===== src/rtl/regfile_wb_buffer.sv =====
// 8 x 8-bit register file fed through a small write-back FIFO. Commits can be held off,
// and both combinational read ports forward uncommitted writes from the buffer.
module regfile_wb_buffer #(
    parameter int DATA_W = 8,
    parameter int ADDR_W = 3,
    parameter int DEPTH  = 2
) (
    input  logic                       clk,
    input  logic                       rst,
    input  logic                       wr_valid,
    output logic                       wr_ready,
    input  logic [ADDR_W-1:0]          wr_addr,
    input  logic [DATA_W-1:0]          wr_data,
    input  logic                       hold,
    input  logic [ADDR_W-1:0]          rd_addr_a,
    output logic [DATA_W-1:0]          rd_data_a,
    input  logic [ADDR_W-1:0]          rd_addr_b,
    output logic [DATA_W-1:0]          rd_data_b,
    output logic [$clog2(DEPTH+1)-1:0] pending
);

    localparam int REGS  = 2 ** ADDR_W;
    localparam int PTR_W = (DEPTH > 1) ? $clog2(DEPTH) : 1;
    localparam int CNT_W = $clog2(DEPTH + 1);

    localparam logic [PTR_W-1:0] LAST_PTR = PTR_W'(DEPTH - 1);
    localparam logic [PTR_W:0]   DEPTH_X  = (PTR_W + 1)'(DEPTH);
    localparam logic [CNT_W-1:0] DEPTH_C  = CNT_W'(DEPTH);

    logic [DATA_W-1:0] regs     [REGS];
    logic [ADDR_W-1:0] buf_addr [DEPTH];
    logic [DATA_W-1:0] buf_data [DEPTH];
    logic [PTR_W-1:0]  head;
    logic [PTR_W-1:0]  tail;
    logic [CNT_W-1:0]  count;
    logic              push;
    logic              commit;

    // Handshake: a request transfers on a rising edge where wr_valid and wr_ready are both 1;
    // wr_ready depends only on registered occupancy, and upstream holds the request until it transfers.
    assign wr_ready = (count < DEPTH_C);
    assign push     = wr_valid & wr_ready;
    assign commit   = (count != '0) & ~hold;
    assign pending  = count;

    function automatic logic [PTR_W-1:0] next_ptr(input logic [PTR_W-1:0] p);
        return (p == LAST_PTR) ? '0 : p + 1'b1;
    endfunction

    always_ff @(posedge clk) begin
        if (rst) begin
            for (int r = 0; r < REGS; r++) begin
                regs[r] <= '0;
            end
            head  <= '0;
            tail  <= '0;
            count <= '0;
        end else begin
            if (push) begin
                tail <= next_ptr(tail);
            end
            if (commit) begin
                regs[buf_addr[head]] <= buf_data[head];
                head                 <= next_ptr(head);
            end
            if (push && !commit) begin
                count <= count + 1'b1;
            end else if (commit && !push) begin
                count <= count - 1'b1;
            end
        end
    end

    // Entry storage carries no reset: occupancy alone decides which slots are live.
    always_ff @(posedge clk) begin
        if (push) begin
            buf_addr[tail] <= wr_addr;
            buf_data[tail] <= wr_data;
        end
    end

    // Walk live entries oldest to newest so the newest match overrides older ones.
    always_comb begin
        logic [PTR_W:0] slot;
        rd_data_a = regs[rd_addr_a];
        rd_data_b = regs[rd_addr_b];
        for (int i = 0; i < DEPTH; i++) begin
            slot = {1'b0, head} + (PTR_W + 1)'(i);
            if (slot >= DEPTH_X) begin
                slot = slot - DEPTH_X;
            end
            if (CNT_W'(i) < count) begin
                if (buf_addr[slot[PTR_W-1:0]] == rd_addr_a) begin
                    rd_data_a = buf_data[slot[PTR_W-1:0]];
                end
                if (buf_addr[slot[PTR_W-1:0]] == rd_addr_b) begin
                    rd_data_b = buf_data[slot[PTR_W-1:0]];
                end
            end
        end
    end

endmodule


===== config.mk =====
export PLATFORM = ihp-sg13g2
export DESIGN_NAME = regfile_wb_buffer
export DESIGN_NICKNAME = d
export VERILOG_FILES = /design/src/rtl/regfile_wb_buffer.sv
export SDC_FILE = /design/constraint.sdc
export NUM_CORES = 1
export LEC_CHECK = 0
export ABC_AREA = 1
export BUFFER_PORTS_ARGS = -buffer_cell sg13g2_buf_2
export CORE_ASPECT_RATIO = 1.2
export CORE_MARGIN = 35
export CORE_UTILIZATION = 58
export CTS_CLUSTER_DIAMETER = 60
export CTS_CLUSTER_SIZE = 7
export DETAILED_ROUTE_END_ITERATION = 6
export PLACE_DENSITY = 0.86
export SLEW_MARGIN = 20
export SYNTH_ARGS = -nofsm -noshare
export SYNTH_HDL_FRONTEND = slang
export SYNTH_SLANG_ARGS = --single-unit

===== constraint.sdc =====
create_clock -name clk -period 1.5 [get_ports clk]
set_input_delay 0.15 -clock clk [delete_from_list [all_inputs] [get_ports clk]]
set_output_delay 0.15 -clock clk [all_outputs]
set_load 0.03 [all_outputs]

===== ihp-sg13g2_excerpts/config.mk =====
# From ihp-sg13g2/config.mk (excerpt)
# The design's config.mk overrides what is set with ?=.
export DONT_USE_CELLS += \
sg13g2_lgcp_1 \
sg13g2_sighold \
sg13g2_slgcp_1 \
sg13g2_dfrbp_2
export IO_PLACER_V ?= Metal2
export IO_PLACER_H ?= Metal3
export CORE_MARGIN ?= 17.5
export PLACE_DENSITY ?= 0.65
export MIN_ROUTING_LAYER    ?= Metal2
export MAX_ROUTING_LAYER    ?= Metal5

===== ihp-sg13g2_excerpts/tech.lef =====
# From ihp-sg13g2/lef/sg13g2_tech.lef (excerpt)
LAYER Metal2
  TYPE ROUTING ;
  DIRECTION VERTICAL ;
  PITCH 0.48 ;
  WIDTH 0.20 ;
END Metal2
LAYER Metal3
  TYPE ROUTING ;
  DIRECTION HORIZONTAL ;
  PITCH 0.42 ;
  WIDTH 0.20 ;
END Metal3
LAYER Metal4
  TYPE ROUTING ;
  DIRECTION VERTICAL ;
  PITCH 0.48 ;
  WIDTH 0.20 ;
END Metal4
LAYER Metal5
  TYPE ROUTING ;
  DIRECTION HORIZONTAL ;
  PITCH 0.42 ;
  WIDTH 0.20 ;
END Metal5
# From ihp-sg13g2/lef/sg13g2_stdcell.lef (excerpt)
SITE CoreSite
  CLASS CORE ;
  SIZE 0.48 BY 3.78 ;
END CoreSite

===== ihp-sg13g2_excerpts/setRC.tcl =====
# From ihp-sg13g2/setRC.tcl (excerpt)
# kohm/um and pF/um, for estimates until the routed wires are extracted.
set_layer_rc -layer Metal2 -resistance 2.53519E-03 -capacitance 1.69121E-04
set_layer_rc -layer Metal3 -resistance 1.54329E-03 -capacitance 1.82832E-04
set_layer_rc -layer Metal4 -resistance 6.31424E-04 -capacitance 1.66454E-04
set_layer_rc -layer Metal5 -resistance 6.84051E-04 -capacitance 8.57431E-05
set_wire_rc -signal -resistance 2.07259E-03 -capacitance 1.73072E-04
set_wire_rc -clock -resistance 2.48603E-03 -capacitance 1.44812E-04

===== ihp-sg13g2_excerpts/cells.lib =====
/* Parts of the Liberty data used for synthesis and timing (excerpt, values as in the source). It
   holds, for a selection of cell families, the type with the most instances after synthesis of the
   first run. It also covers part of the worst setup path after synthesis of the first run. Some of
   that path's arcs have their delay table, with only the index points near the path's slews and
   loads. Further tables are examples, with their first few index points only. Other cells,
   attributes and tables are omitted. */
/* ihp-sg13g2/lib/sg13g2_stdcell_typ_1p20V_25C.lib */
library (sg13g2_stdcell_typ_1p20V_25C) {
  delay_model : table_lookup;
  capacitive_load_unit (1,pf);
  leakage_power_unit : "1pW";
  time_unit : "1ns";
  voltage_unit : "1V";
  input_threshold_pct_fall : 50;
  input_threshold_pct_rise : 50;
  nom_temperature : 25;
  nom_voltage : 1.2;
  output_threshold_pct_fall : 50;
  output_threshold_pct_rise : 50;
  slew_lower_threshold_pct_fall : 20;
  slew_lower_threshold_pct_rise : 20;
  slew_upper_threshold_pct_fall : 80;
  slew_upper_threshold_pct_rise : 80;
  operating_conditions (sg13g2_stdcell_typ_1p20V_25C) {
    process : 1;
    temperature : 25;
    voltage : 1.2;
  }
  power_lut_template (POWER_7x7ds1) {
    variable_1 : input_transition_time;
    variable_2 : total_output_net_capacitance;
  }
  lu_table_template (TIMING_DELAY_7x7ds1) {
    variable_1 : input_net_transition;
    variable_2 : total_output_net_capacitance;
  }
  power_lut_template (passive_POWER_7x1ds1) {
    variable_1 : input_transition_time;
  }
  cell (sg13g2_a21oi_1) {
    area : 9.072;
    cell_leakage_power : 114.477;
    pin (Y) {
      direction : "output";
      function : "!((A1*A2)+B1)";
    }
    pin (A1) {
      direction : "input";
      capacitance : 0.00301392;
    }
    pin (A2) {
      direction : "input";
      capacitance : 0.00304949;
    }
    pin (B1) {
      direction : "input";
      capacitance : 0.00287829;
    }
  }
  cell (sg13g2_buf_16) {
    area : 45.36;
    pin (X) {
      direction : "output";
      function : "A";
      timing () {
        related_pin : "A";
        timing_sense : positive_unate;
        timing_type : combinational;
        cell_rise (TIMING_DELAY_7x7ds1) {
          index_1 ("0.0186, 0.0966, 0.174");
          index_2 ("0.001, 0.3744");
          values ( \
            "0.0559696, 0.129942", \
            "0.09361, 0.168776", \
            "0.118026, 0.195208" \
          );
        }
      }
    }
    pin (A) {
      direction : "input";
      capacitance : 0.0170499;
    }
  }
  cell (sg13g2_buf_2) {
    area : 9.072;
    pin (X) {
      direction : "output";
      function : "A";
      timing () {
        related_pin : "A";
        timing_sense : positive_unate;
        timing_type : combinational;
        cell_rise (TIMING_DELAY_7x7ds1) {
          index_1 ("0.0186, 0.0966, 0.174");
          index_2 ("0.001, 0.0468, 0.078");
          values ( \
            "0.0560683, 0.126202, 0.169967", \
            "0.0935084, 0.164723, 0.20844", \
            "0.117733, 0.190429, 0.234213" \
          );
        }
      }
    }
    pin (A) {
      direction : "input";
      capacitance : 0.00261926;
    }
  }
  cell (sg13g2_dfrbpq_1) {
    area : 48.9888;
    cell_leakage_power : 510.516;
    pin (Q) {
      direction : "output";
      function : "IQ";
      timing () {
        related_pin : "CLK";
        timing_sense : non_unate;
        timing_type : rising_edge;
        cell_rise (TIMING_DELAY_7x7ds1) {
          index_1 ("0.0186, 0.0966");
          index_2 ("0.0234, 0.039");
          values ( \
            "0.221556, 0.264872", \
            "0.259702, 0.303134" \
          );
        }
      }
    }
    pin (CLK) {
      direction : "input";
      capacitance : 0.00276968;
      internal_power () {
        rise_power (passive_POWER_7x1ds1) {
          index_1 ("0.0186, 0.0966, 0.174");
          values ( \
            "0.0110468, 0.0106605, 0.0106869" \
          );
        }
      }
    }
    pin (D) {
      direction : "input";
      capacitance : 0.00141962;
    }
    pin (RESET_B) {
      direction : "input";
      capacitance : 0.00508666;
    }
    ff (IQ,IQN) {
      clear : "RESET_B'";
      clocked_on : "CLK";
      next_state : "D";
    }
  }
  cell (sg13g2_inv_1) {
    area : 5.4432;
    cell_leakage_power : 63.0032;
    pin (Y) {
      direction : "output";
      function : "!(A)";
    }
    pin (A) {
      direction : "input";
      capacitance : 0.00286745;
    }
  }
  cell (sg13g2_nand2_1) {
    area : 7.2576;
    cell_leakage_power : 81.2456;
    pin (Y) {
      direction : "output";
      function : "!(A*B)";
      internal_power () {
        related_pin : "B";
        rise_power (POWER_7x7ds1) {
          index_1 ("0.0186, 0.0966");
          index_2 ("0.001, 0.0234");
          values ( \
            "0.00191815, 0.00206323", \
            "0.00176814, 0.00192937" \
          );
        }
      }
    }
    pin (A) {
      direction : "input";
      capacitance : 0.00288593;
    }
    pin (B) {
      direction : "input";
      capacitance : 0.00297812;
    }
  }
  cell (sg13g2_nand3_1) {
    area : 9.072;
    pin (Y) {
      direction : "output";
      function : "!(A*B*C)";
      timing () {
        related_pin : "A";
        timing_sense : negative_unate;
        timing_type : combinational;
        cell_rise (TIMING_DELAY_7x7ds1) {
          index_1 ("0.0186, 0.0966, 0.174");
          index_2 ("0.001, 0.0234");
          values ( \
            "0.0256186, 0.0893872", \
            "0.0492942, 0.132368", \
            "0.0610425, 0.166523" \
          );
        }
      }
    }
    pin (A) {
      direction : "input";
      capacitance : 0.00287977;
    }
    pin (B) {
      direction : "input";
      capacitance : 0.00300949;
    }
    pin (C) {
      direction : "input";
      capacitance : 0.00297917;
    }
  }
  cell (sg13g2_o21ai_1) {
    area : 9.072;
    cell_leakage_power : 126.64;
    pin (Y) {
      direction : "output";
      function : "!((A1+A2)*B1)";
    }
    pin (A1) {
      direction : "input";
      capacitance : 0.00337155;
    }
    pin (A2) {
      direction : "input";
      capacitance : 0.0033406;
    }
    pin (B1) {
      direction : "input";
      capacitance : 0.00320963;
    }
  }
}

# ---- Yosys cells after proc, flatten, opt, wreduce, memory -nomap -nowiden
# Memory sizes are Yosys's and may differ from the RTL's. A register that Yosys moved wholly into a read port is not among the register bits.
# Cells that the tools add are included.
dict set report word_totals {
  ram_bits 86
  n_memories 3
  ff_bits 4
}
dict set report op_classes {
  bitwise 3
  n_reduce_logical 7
  addsub 7
  n_lt_le_gt_ge 5
  eq_ne 4
  mux 28
}
# name depth width rd rd_ports_with_merged_regs write_ports line
set mem_list {}
lappend mem_list {regs 8 8 2 0 8 30} ;# logic [DATA_W-1:0] regs [REGS];
lappend mem_list {buf_data 2 8 3 1 1 32} ;# logic [DATA_W-1:0] buf_data [DEPTH];
lappend mem_list {buf_addr 2 3 3 1 1 31} ;# logic [ADDR_W-1:0] buf_addr [DEPTH];
# op n
set ops {}
lappend ops {{8-bit two-way mux} 9}
lappend ops {{1-bit two-way mux} 16}
lappend ops {{3-bit == test} 4}
lappend ops {{8-bit OR reduction} 1}
lappend ops {{1-bit by 2-bit < comparator with 1-bit output, first input constant} 2}
lappend ops {{2-bit two-way mux} 2}
lappend ops {{2-bit nonzero test} 2}
lappend ops {{3-bit two-way mux} 1}
lappend ops {{1-bit adder, second input constant} 2}
lappend ops {{1-bit by 1-bit adder with 2-bit output, second input constant} 1}
lappend ops {{2-bit by 1-bit adder with 2-bit output, second input constant} 1}
lappend ops {{1-bit bitwise AND} 2}
lappend ops {{1-bit by 2-bit greater-or-equal comparator with 1-bit output, second input constant} 1}
lappend ops {{2-bit greater-or-equal comparator, second input constant} 1}
lappend ops {{1-bit logical AND} 2}
lappend ops {{1-bit zero test} 2}
lappend ops {{2-bit < comparator, second input constant} 1}
lappend ops {{1-bit subtractor, second input constant} 2}
lappend ops {{2-bit by 1-bit subtractor with 2-bit output, second input constant} 1}
lappend ops {{1-bit NOT} 1}

# ---- Logic depth before layout (Yosys ltp)
# Gate-level depths: netlist of the first run.
# An unclocked memory read counts as a cell.
dict set report depth {
  depth_word 8
  depth_mapped 12
}

# ---- Worst setup path after synthesis of the first run
# Ideal clock, no wire load.
dict set report synth_timing {
  path_kind {flip-flop to output port}
  startpoint {register (tool-made name)}
  endpoint {output port rd_data_a[1]}
  arrival_ps 1064
  stages_incl_launch_ff 12
  path_buffers 3
  path_slack_ps 286
  path_cell_list {dfrbpq_1 -> buf_16 -> nand2_2 -> nand2_2 -> nand2_1 -> nand3_1 -> buf_2 -> nand2b_1 -> buf_4 -> nand2_1 -> nand2_1 -> nand2_1}
}
# element line
set synth_lines {}
lappend synth_lines {{end: declaration} 16} ;# output logic [DATA_W-1:0] rd_data_a,

# ---- The excerpt's cells in the synthesized netlist of the first run
# cell n area_um2
set synth_cell_usage {}
lappend synth_cell_usage {nand2_1 272 1974.1}
lappend synth_cell_usage {o21ai_1 103 934.4}
lappend synth_cell_usage {dfrbpq_1 91 4458.0}
lappend synth_cell_usage {nand3_1 65 589.7}
lappend synth_cell_usage {inv_1 56 304.8}
lappend synth_cell_usage {a21oi_1 49 444.5}
lappend synth_cell_usage {buf_2 14 127.0}
lappend synth_cell_usage {buf_16 1 45.4}
lappend synth_cell_usage {{types not in the excerpt (19)} 164 1602.1}
lappend synth_cell_usage {{all cells} 815 10480.0}

# ---- Slew, load and delay along the worst setup path after synthesis of the first run
# Ideal clock, no wire load.
dict set report synth_path_start {
  path_kind {flip-flop to output port}
  launch_clock_arrival_ns 0.0000
}
# cell arc edge_in_out in_slew_ns fanout load_pF arc_delay_ns
set synth_path_arcs {}
lappend synth_path_arcs {dfrbpq_1 {CLK to Q} {rise to rise} 0.0000 2 0.0288 0.2273}
lappend synth_path_arcs {buf_16 {A to X} {rise to rise} 0.1246 10 0.0378 0.1099}
lappend synth_path_arcs {nand2_2 {A to Y} {rise to fall} 0.0283 3 0.0113 0.0535}
lappend synth_path_arcs {nand2_2 {B to Y} {fall to rise} 0.0490 5 0.0175 0.0604}
lappend synth_path_arcs {nand2_1 {A to Y} {rise to fall} 0.0537 1 0.0028 0.0488}
lappend synth_path_arcs {nand3_1 {A to Y} {fall to rise} 0.0355 1 0.0027 0.0358}
lappend synth_path_arcs {buf_2 {A to X} {rise to rise} 0.0399 9 0.0264 0.1053}
lappend synth_path_arcs {nand2b_1 {A_N to Y} {rise to rise} 0.0648 1 0.0039 0.0803}
lappend synth_path_arcs {buf_4 {A to X} {rise to rise} 0.0314 8 0.0248 0.0972}
lappend synth_path_arcs {nand2_1 {B to Y} {rise to fall} 0.0421 1 0.0029 0.0505}
lappend synth_path_arcs {nand2_1 {B to Y} {fall to rise} 0.0364 1 0.0029 0.0382}
lappend synth_path_arcs {nand2_1 {A to Y} {rise to fall} 0.0289 1 0.0300 0.1566}
dict set report synth_capture {
  arrival_ns 1.0639
  required_time_ns 1.3500
  path_slack_ns 0.2861
}

==> results of run 1 <==
==> through the flow <==
step                      std cells  util [%]  hold slack (ps)
final                          1022      75.1             31.3
after global routing           1022      75.1             8.19
after CTS                      1011      73.4             8.03
after detailed placement        974      66.3              286
after global placement          974      66.3              280
after floorplan                 905         -              249
==> flip-flops by register name, summed over array words and instances (netlist names), named ones only <==
register  count
buf_addr      6
buf_data     16
head          1
pending       2
regs         64
tail          1
==> cell families (layout without fill, tap and decap cells) <==
logic type / count (synthesis) / count (layout) / synth area share (%)
and+or+nand+nor: 449 / 449 / 34.1
AOI/OAI and AO/OA: 158 / 158 / 14.0
buffers and inverters: 105 / 222 / 7.51
DFF: 91 / 91 / 42.5
muxes: 8 / 8 / 1.39
xor gates and xnor gates: 3 / 3 / 0.416
other: 1 / 91 / 0.0693
==> power breakdown <==
part           internal, mW  switching [mW]
sequential             3.47          0.0801
clock                  1.61           0.763
combinational         0.429           0.801
==> cell usage after synthesis (all sizes together) <==
| library cell | n |
|---|---|
| and2 | 4 |
| xnor2 | 3 |
| nor2b | 3 |
| dfrbpq | 91 |
| a21oi | 54 |
| nand3 | 65 |
| nand2 | 290 |
| a221oi | 1 |
| nand2b | 23 |
| nor2 | 46 |
| o21ai | 103 |
| tiehi | 1 |
| buf | 36 |
| mux2 | 8 |
| nor3 | 14 |
| nand3b | 4 |
| inv | 69 |
==> how the worst min path moves through the flow <==
stage	from	endpoint	slack, ps	depth (start not counted)
floorplan	wr_data[0]	buf_data[1][0]	250	2
global placement	regs[5][1]	regs[5][1]	280	2
detailed placement	regs[5][1]	regs[5][1]	290	2
CTS	wr_data[1]	buf_data[1][1]	8	3
global route	wr_data[2]	buf_data[1][2]	8	3
finish	wr_data[5]	buf_data[1][5]	30	3
==> worst max-delay path: stages (launching register included) <==
cell,delay (ps)
dfrbpq_2,220
inv_4,50
nand2_2,80
nand2_2,80
nand2_1,80
nand2_1,80
nand2_2,70
inv_1,70
nand2b_2,80
buf_8,100
nand2_1,60
nand2_1,90
nand2_2,60
buf_8,80
==> metal layers <==
layer,vias up,part of all wire (%),track usage (%)
Metal1,3026,-,-
Metal2,3005,47,19.7
Metal3,524,39,11.6
Metal4,6,14,1.25
Metal5,-,0.19,0
==> repair_timing <==
item	in CTS	in global routing
pin swaps	12	18
endpoints found under the setup margin	16	33
setup buffers	15	13
gates resized for setup	72	41
==> final cells by class <==
| type | instances | area, um2 | area share [%] |
|---|---|---|---|
| multi-input cells | 618 | 5450 | 41.3 |
| flip-flops and latches | 91 | 4460 | 33.8 |
| repair buffers | 131 | 1430 | 10.8 |
| clock buffers | 17 | 749 | 5.68 |
| tie cells | 91 | 660 | 5.00 |
| inverters | 69 | 421 | 3.19 |
| clock inverters | 5 | 27.2 | 0.206 |
==> out/metrics.csv, run 1 <==
metric;value;unit
powerDensity;542;mW/mm2
fmax;0.607;GHz
ff2ff_setup_slack;80;ps
n_tap_cell;0;
drv_slew;0;
synth_area;0.0105;mm2
start_util;59.6;%
metal4_length;3780;um
period_share;110;%
ant_nets;0;
ys_seq_elements;91;
cts_root_buffer;buf_8;
cts.sinks;91;
cap_violations;0;
rows;38;
numCtsBuffers;17;
dpl_cell_area;0.0117;mm2
fin_crit;1650;ps
slew_headroom;87.0;%
synth_cell_types;27;
ctsHtreeMaxLevel;4;
yosysWarnings;1;
cts_buffer_depth;2;
pre_cts_ws;101;ps
synth.avg_cell_area;12.9;um2
synth_top_area_share;42.5;%
critPathLaunchType;register;
fin_worst_skew;5.53;ps
grt_max_degree;17;
grtUsageTotal;7.91;%
reg2reg_to;regs[0][3];
critPathKind;reg -> out;
viasPerCell;6.42;
status;finished with violations;
die_w;193;um
wl_per_cell;27.1;um
final_common_cell;nand2_1;
rsz0062_at_grt;true;
setup_viol;16;
via_count;6561;
worstSetupEndpointType;primary output;
routed_wl;27700;um
final_hold_viol_count;0;
wl_metal3;10900;um
drt_pass1_iterations;5;
layout_common_cells;nand2_1 (231), o21ai_1 (103), tiehi (91);
nNetsFinal;1040;
gp_congestion;0.511;
cts_hold_buf;0;
drive_gt1_share;17.5;%
remaining_drc_errors;0;
antenna_found_initial;0;
gr-total-overflow;0;
tns;-1770;ps
layout_setup_ws;-148;ps
violations;fanout limit, setup timing;
fin_total_pwr;7.15;mW
synth-seq-area-share;42.5;%
clk_latency;300;ps
fin_area;0.0132;mm2
nFillCells;758;
hpwl;18500;um
p_leak;373;nW
ys_top_cells_by_area;dfrbpq_1 (43%), nand2_1 (19%), o21ai_1 (8.9%), nand3_1 (5.6%), a21oi_1 (4.2%);
crit_arrival;1500;ps
area_growth;26.0;%
hold_class;in -> reg;
dr.first_iter.drc_count;713;
critPathCapture;rd_data_a[2];
wl_metal2;13000;um
syn_inst;815;
pin_count;40;
insertedDiodeCount;0;
drv_fanout;1;
ff2ff_path_depth;13;
ir_drop;0.00765;V
coreArea;0.0176;mm2
cts_tree;built;
die_h;217;um
grt_first_pass_wirelength;38100;um
cp.required;1350;ps
port_buffers;39;
clk_pin_slew;30;ps
worstPathMaxFanout;8;
tightestPinTransition;326;ps
yosysTopAreaCell;dfrbpq_1;
grt_pass1_vias;5675;
die_area;0.0419;mm2
Note: power is estimated with default switching activity, not from simulation.
==> run 2: changes to the inputs <==
--- a/config.mk
+++ b/config.mk
@@ -9,12 +9,14 @@
 export BUFFER_PORTS_ARGS = -buffer_cell sg13g2_buf_2
 export CORE_ASPECT_RATIO = 1.2
 export CORE_MARGIN = 35
-export CORE_UTILIZATION = 58
+export CORE_UTILIZATION = 45
 export CTS_CLUSTER_DIAMETER = 60
 export CTS_CLUSTER_SIZE = 7
 export DETAILED_ROUTE_END_ITERATION = 6
-export PLACE_DENSITY = 0.86
+export GPL_ROUTABILITY_DRIVEN = 0
+export PLACE_DENSITY = 0.7
 export SLEW_MARGIN = 20
 export SYNTH_ARGS = -nofsm -noshare
 export SYNTH_HDL_FRONTEND = slang
 export SYNTH_SLANG_ARGS = --single-unit
+export TNS_END_PERCENT = 1
==> out/metrics.csv, run 2 (synthesis gave the netlist of run 1 again) <==
metric;value;unit
layout_setup_ws;-29.5;ps
cts_root_buffer;buf_8;
clk_pin_slew;30;ps
dr.first_iter.drc_count;314;
pin_count;40;
cp_slowest_stage_delay;230;ps
drt_pass1_iterations;5;
slew_headroom;88.7;%
coreArea;0.0226;mm2
top_register;regs;
min_path_cells;3;
cp.required;1350;ps
nNetsFinal;1027;
final_util;57.4;%
largestRegisters;regs: 64 flops, buf_data: 16 flops, buf_addr: 6 flops;
period_share;102;%
remaining_drc_errors;0;
status;finished with violations;
viasPerCell;5.78;
die_area;0.0496;mm2
grtUsageTotal;6.50;%
critPathBufInv;4;
slowest_stage;dfrbpq_2;
setup_viol;5;
reg2reg_to;regs[7][7];
die_h;237;um
wl_per_cell;24.1;um
ff2ff_setup_slack;150;ps
final_hold_viol_count;0;
drv_slew;0;
grt_max_degree;17;
timing.hold.ws;25.5;ps
ant_nets;0;
rsz0062_at_grt;true;
hold_class;in -> reg;
cts.sinks;91;
via_count;5831;
worstSetupEndpointType;primary output;
cts_tree;built;
clk_latency;300;ps
wl_metal2;12500;um
antenna_found_initial;0;
fin_area;0.0130;mm2
layout_common_cells;nand2_1 (245), o21ai_1 (103), tiehi (91);
grt_first_pass_wirelength;36800;um
cap_violations;0;
crit_arrival;1380;ps
die_w;209;um
numCtsBuffers;17;
critPathLaunchType;register;
fin_crit;1530;ps
powerDensity;537;mW/mm2
area_growth;23.9;%
fin_worst_skew;2.77;ps
crit_path_cell_trace;inv_4, nand2_2, nand2_2, inv_4, nor2_2, a21oi_2, nand2_2, buf_4, nand2_1, nand3_1, nand2_2, buf_8;
crit_top_cell;nand2_2;
gr-total-overflow;0;
worstPathMaxFanout;5;
regArea;0.00446;mm2
tightestPinTransition;283;ps
port_buffers;39;
min_to;buf_data[1][4];
min_from;wr_data[4];
start_util;46.3;%
ff2ff_path_depth;9;
n_tap_cell;0;
nFillCells;1320;
final_common_cell;nand2_1;
grt_pass1_vias;5536;
drive_gt1_share;15.6;%
ir_drop;0.00779;V
ctsHtreeMaxLevel;4;
path_delay_family;simple AND/OR/NAND/NOR gates;
violations;fanout limit, setup timing;
rows;43;
tns;-71.9;ps
cts_buffer_depth;2;
multi_input_area;0.00536;mm2
pre_cts_ws;87.1;ps
wl_metal3;10200;um
hpwl;19100;um
critPathKind;reg -> out;
p_leak;663;nW
fmax;0.654;GHz
insertedDiodeCount;0;
metal4_length;1640;um
drv_fanout;1;
dpl_cell_area;0.0117;mm2
largest_reg_flops;64;
routed_wl;24300;um
## run 2: cell count changes in the layout (fill, tap and decap cells not counted), moves of 3 or more
| cell | delta |
|---|---|
| buf_8 | -6 |
| nor3_2 | -3 |
| nor3_1 | +3 |
| nor2_2 | -4 |
| buf_4 | +7 |
| nand2_2 | -14 |
| nor2_1 | +4 |
| nand2_1 | +14 |
| buf_1 | -16 |
## run 2: worst max-delay path by stage
stage / cells past startpoint / slack (ps) / startpoint / end
after floorplan: 11 / 290 / register / rd_data_a[1]
after global placement: 11 / 80 / rd_addr_a[0] / rd_data_a[1]
after detailed placement: 11 / 90 / rd_addr_a[0] / rd_data_a[6]
after CTS: 11 / -10 / register / rd_data_a[4]
after global routing: 12 / -130 / register / rd_data_b[4]
final: 12 / -30 / register / rd_data_b[2]
## run 2: metal layers
layer   vias up  GRT usage [%]  share of wire [%]
Metal1     2991              -                  -
Metal4        2              0                6.7
Metal5        -              0                  0
Metal2     2600           17.1                 51
Metal3      238           9.74                 42
## run 2: timing repair
item                       in CTS  in global routing
setup endpoints to repair      16                 16
hold endpoints to repair        1                  0
setup buffers                   3                  3
resized for setup              41                 41
hold buffers                    1                  0
pin swaps                       3                  4
## run 2: power by group
group          internal [mW]  switching, mW
sequential              3.47         0.0669
combinational          0.392          0.691
clock                   1.60          0.742
total                   5.47           1.50
## run 2: worst reg2reg max path, stage by stage, from the launching register on
cell	delay (ps)
dfrbpq_2	220
inv_4	50
nand2_2	80
nand2_2	70
buf_1	100
inv_1	40
nor3_1	90
buf_2	200
nand2_2	210
o21ai_1	150
## run 2: layout make-up
class	instances	share of cell area [%]
tie	91	5.09
sequential	91	34.4
inverter	69	3.27
clock inverter	5	0.210
clock buffer	17	5.77
timing repair buffer	118	10.0
multi-input combinational	618	41.3
## run 2: through the flow
stage          total power [mW]  instances
6_report                   6.97       1009
5_1_grt                    7.22       1009
4_1_cts                    6.93       1006
3_5_place_dp               4.51        980
3_3_place_gp               4.50        980
2_1_floorplan              4.18        905
==> run 3: changes to the inputs <==
--- a/config.mk
+++ b/config.mk
@@ -14,7 +14,7 @@
 export CTS_CLUSTER_SIZE = 7
 export DETAILED_ROUTE_END_ITERATION = 6
 export GPL_ROUTABILITY_DRIVEN = 0
-export PLACE_DENSITY = 0.7
+export PLACE_DENSITY = 0.59
 export SLEW_MARGIN = 20
 export SYNTH_ARGS = -nofsm -noshare
 export SYNTH_HDL_FRONTEND = slang
==> out/metrics.csv, run 3 (synthesis gave the netlist of run 1 again) <==
metric;value;unit
place_inst;971;
final_util;56.3;%
viasPerCell;5.74;
antenna_found_initial;0;
dr.first_iter.drc_count;421;
nNetsFinal;1019;
highest_layer;Metal4;
drt_pass1_iterations;5;
powerDensity;546;mW/mm2
area_growth;21.6;%
fin_crit;1520;ps
multi_input_area;0.00531;mm2
setup_viol;2;
cp.required;1350;ps
critPathKind;reg -> out;
top_register;regs;
start_util;46.3;%
nFillCells;1318;
stdcell_count;1001;
rsz0062_at_grt;true;
layout_common_cells;nand2_1 (259), o21ai_1 (103), tiehi (91);
grt_max_degree;17;
fmax;0.659;GHz
gr-total-overflow;0;
cts_buffer_depth;2;
ctsHtreeMaxLevel;4;
largest_reg_flops;64;
cts.sinks;91;
p_leak;676;nW
cts_root_buffer;buf_8;
wl_per_cell;25.3;um
ir_drop;0.0137;V
numCtsBuffers;17;
drv_slew;0;
drv_fanout;1;
die_h;237;um
via_count;5749;
rows;43;
coreArea;0.0226;mm2
wl_metal2;12900;um
period_share;101;%
ant_nets;0;
fin_worst_skew;4.59;ps
grtUsageTotal;6.73;%
die_w;209;um
die_area;0.0496;mm2
worstPathMaxFanout;8;
clk_latency;300;ps
worstSetupEndpointType;primary output;
tightestPinTransition;348;ps
status;finished with violations;
critPathLaunchType;register;
remaining_drc_errors;0;
port_buffers;39;
hold_class;in -> reg;
routed_wl;25300;um
slew_headroom;86.1;%
clk_pin_slew;30;ps
final_common_cell;nand2_1;
wl_metal3;11100;um
layout_setup_ws;-17.2;ps
crit_arrival;1370;ps
ff2ff_setup_slack;220;ps
cts_tree;built;
violations;fanout limit, setup timing;
pin_count;40;
hpwl;20000;um
largestRegisters;regs: 64 flops, buf_data: 16 flops, buf_addr: 6 flops;
regArea;0.00446;mm2
grt_first_pass_wirelength;37700;um
n_tap_cell;0;
grt_pass1_vias;5602;
tns;-30.3;ps
metal4_length;1340;um
insertedDiodeCount;0;
cap_violations;0;
final_hold_viol_count;0;
drive_gt1_share;14.1;%
## run 3: path summary, 6_finish.rpt
kind	from	to	depth (start not counted)
setup / recovery	register	rd_data_b[4]	12
hold / removal	wr_data[7]	buf_data[1][7]	3
setup reg to reg	pending[1]	regs[5][1]	7
hold reg to reg	regs[1][1]	regs[1][1]	2
## run 3: worst max-delay path, cell delays in order, from the launching register on
cell and delay [ps]:
dfrbpq_2 240, inv_4 50, nand2_2 40, nand2_2 80
inv_4 40, nor2_2 30, a21oi_2 80, nand2_2 130
buf_1 110, nand2_1 40, nand3_1 90, nand2_2 60
buf_8 80
## run 3: layout make-up
cell class / instances / area share (%)
multi-input combinational: 618 / 41.6
inverter: 69 / 3.30
tie: 91 / 5.18
timing repair buffer: 110 / 8.80
sequential: 91 / 35.0
clock buffer: 17 / 5.88
clock inverter: 5 / 0.214
## run 3: routing by layer
layer | GRT usage, % | vias up
Metal1 | - | 2971
Metal2 | 16.8 | 2593
Metal3 | 10.8 | 185
Metal4 | 0.0621 | 0
Metal5 | 0 | -
## run 3: power breakdown
group / switching (mW) / internal, mW
Sequential: 0.0699 / 3.47
Combinational: 0.695 / 0.349
Clock: 0.764 / 1.60
Total: 1.53 / 5.43
## run 3: through the flow
step           power (mW)  setup WS [ps]  area [um2]  hold slack (ps)
6_report             6.96          -17.2       12700             29.2
5_1_grt              7.21           -119       12700             8.17
4_1_cts              6.96          -10.0       12500             8.74
3_5_place_dp         4.54           63.3       11600              283
3_3_place_gp         4.52           86.8       11600              280
2_1_floorplan        4.18            286       11100              249
## run 3: what timing repair did
item | in CTS | in global routing
pin swaps | 4 | 6
hold buffers | 0 | 0
setup buffers | 3 | 5
endpoints found under the setup margin | 16 | 16
resized for setup | 27 | 30
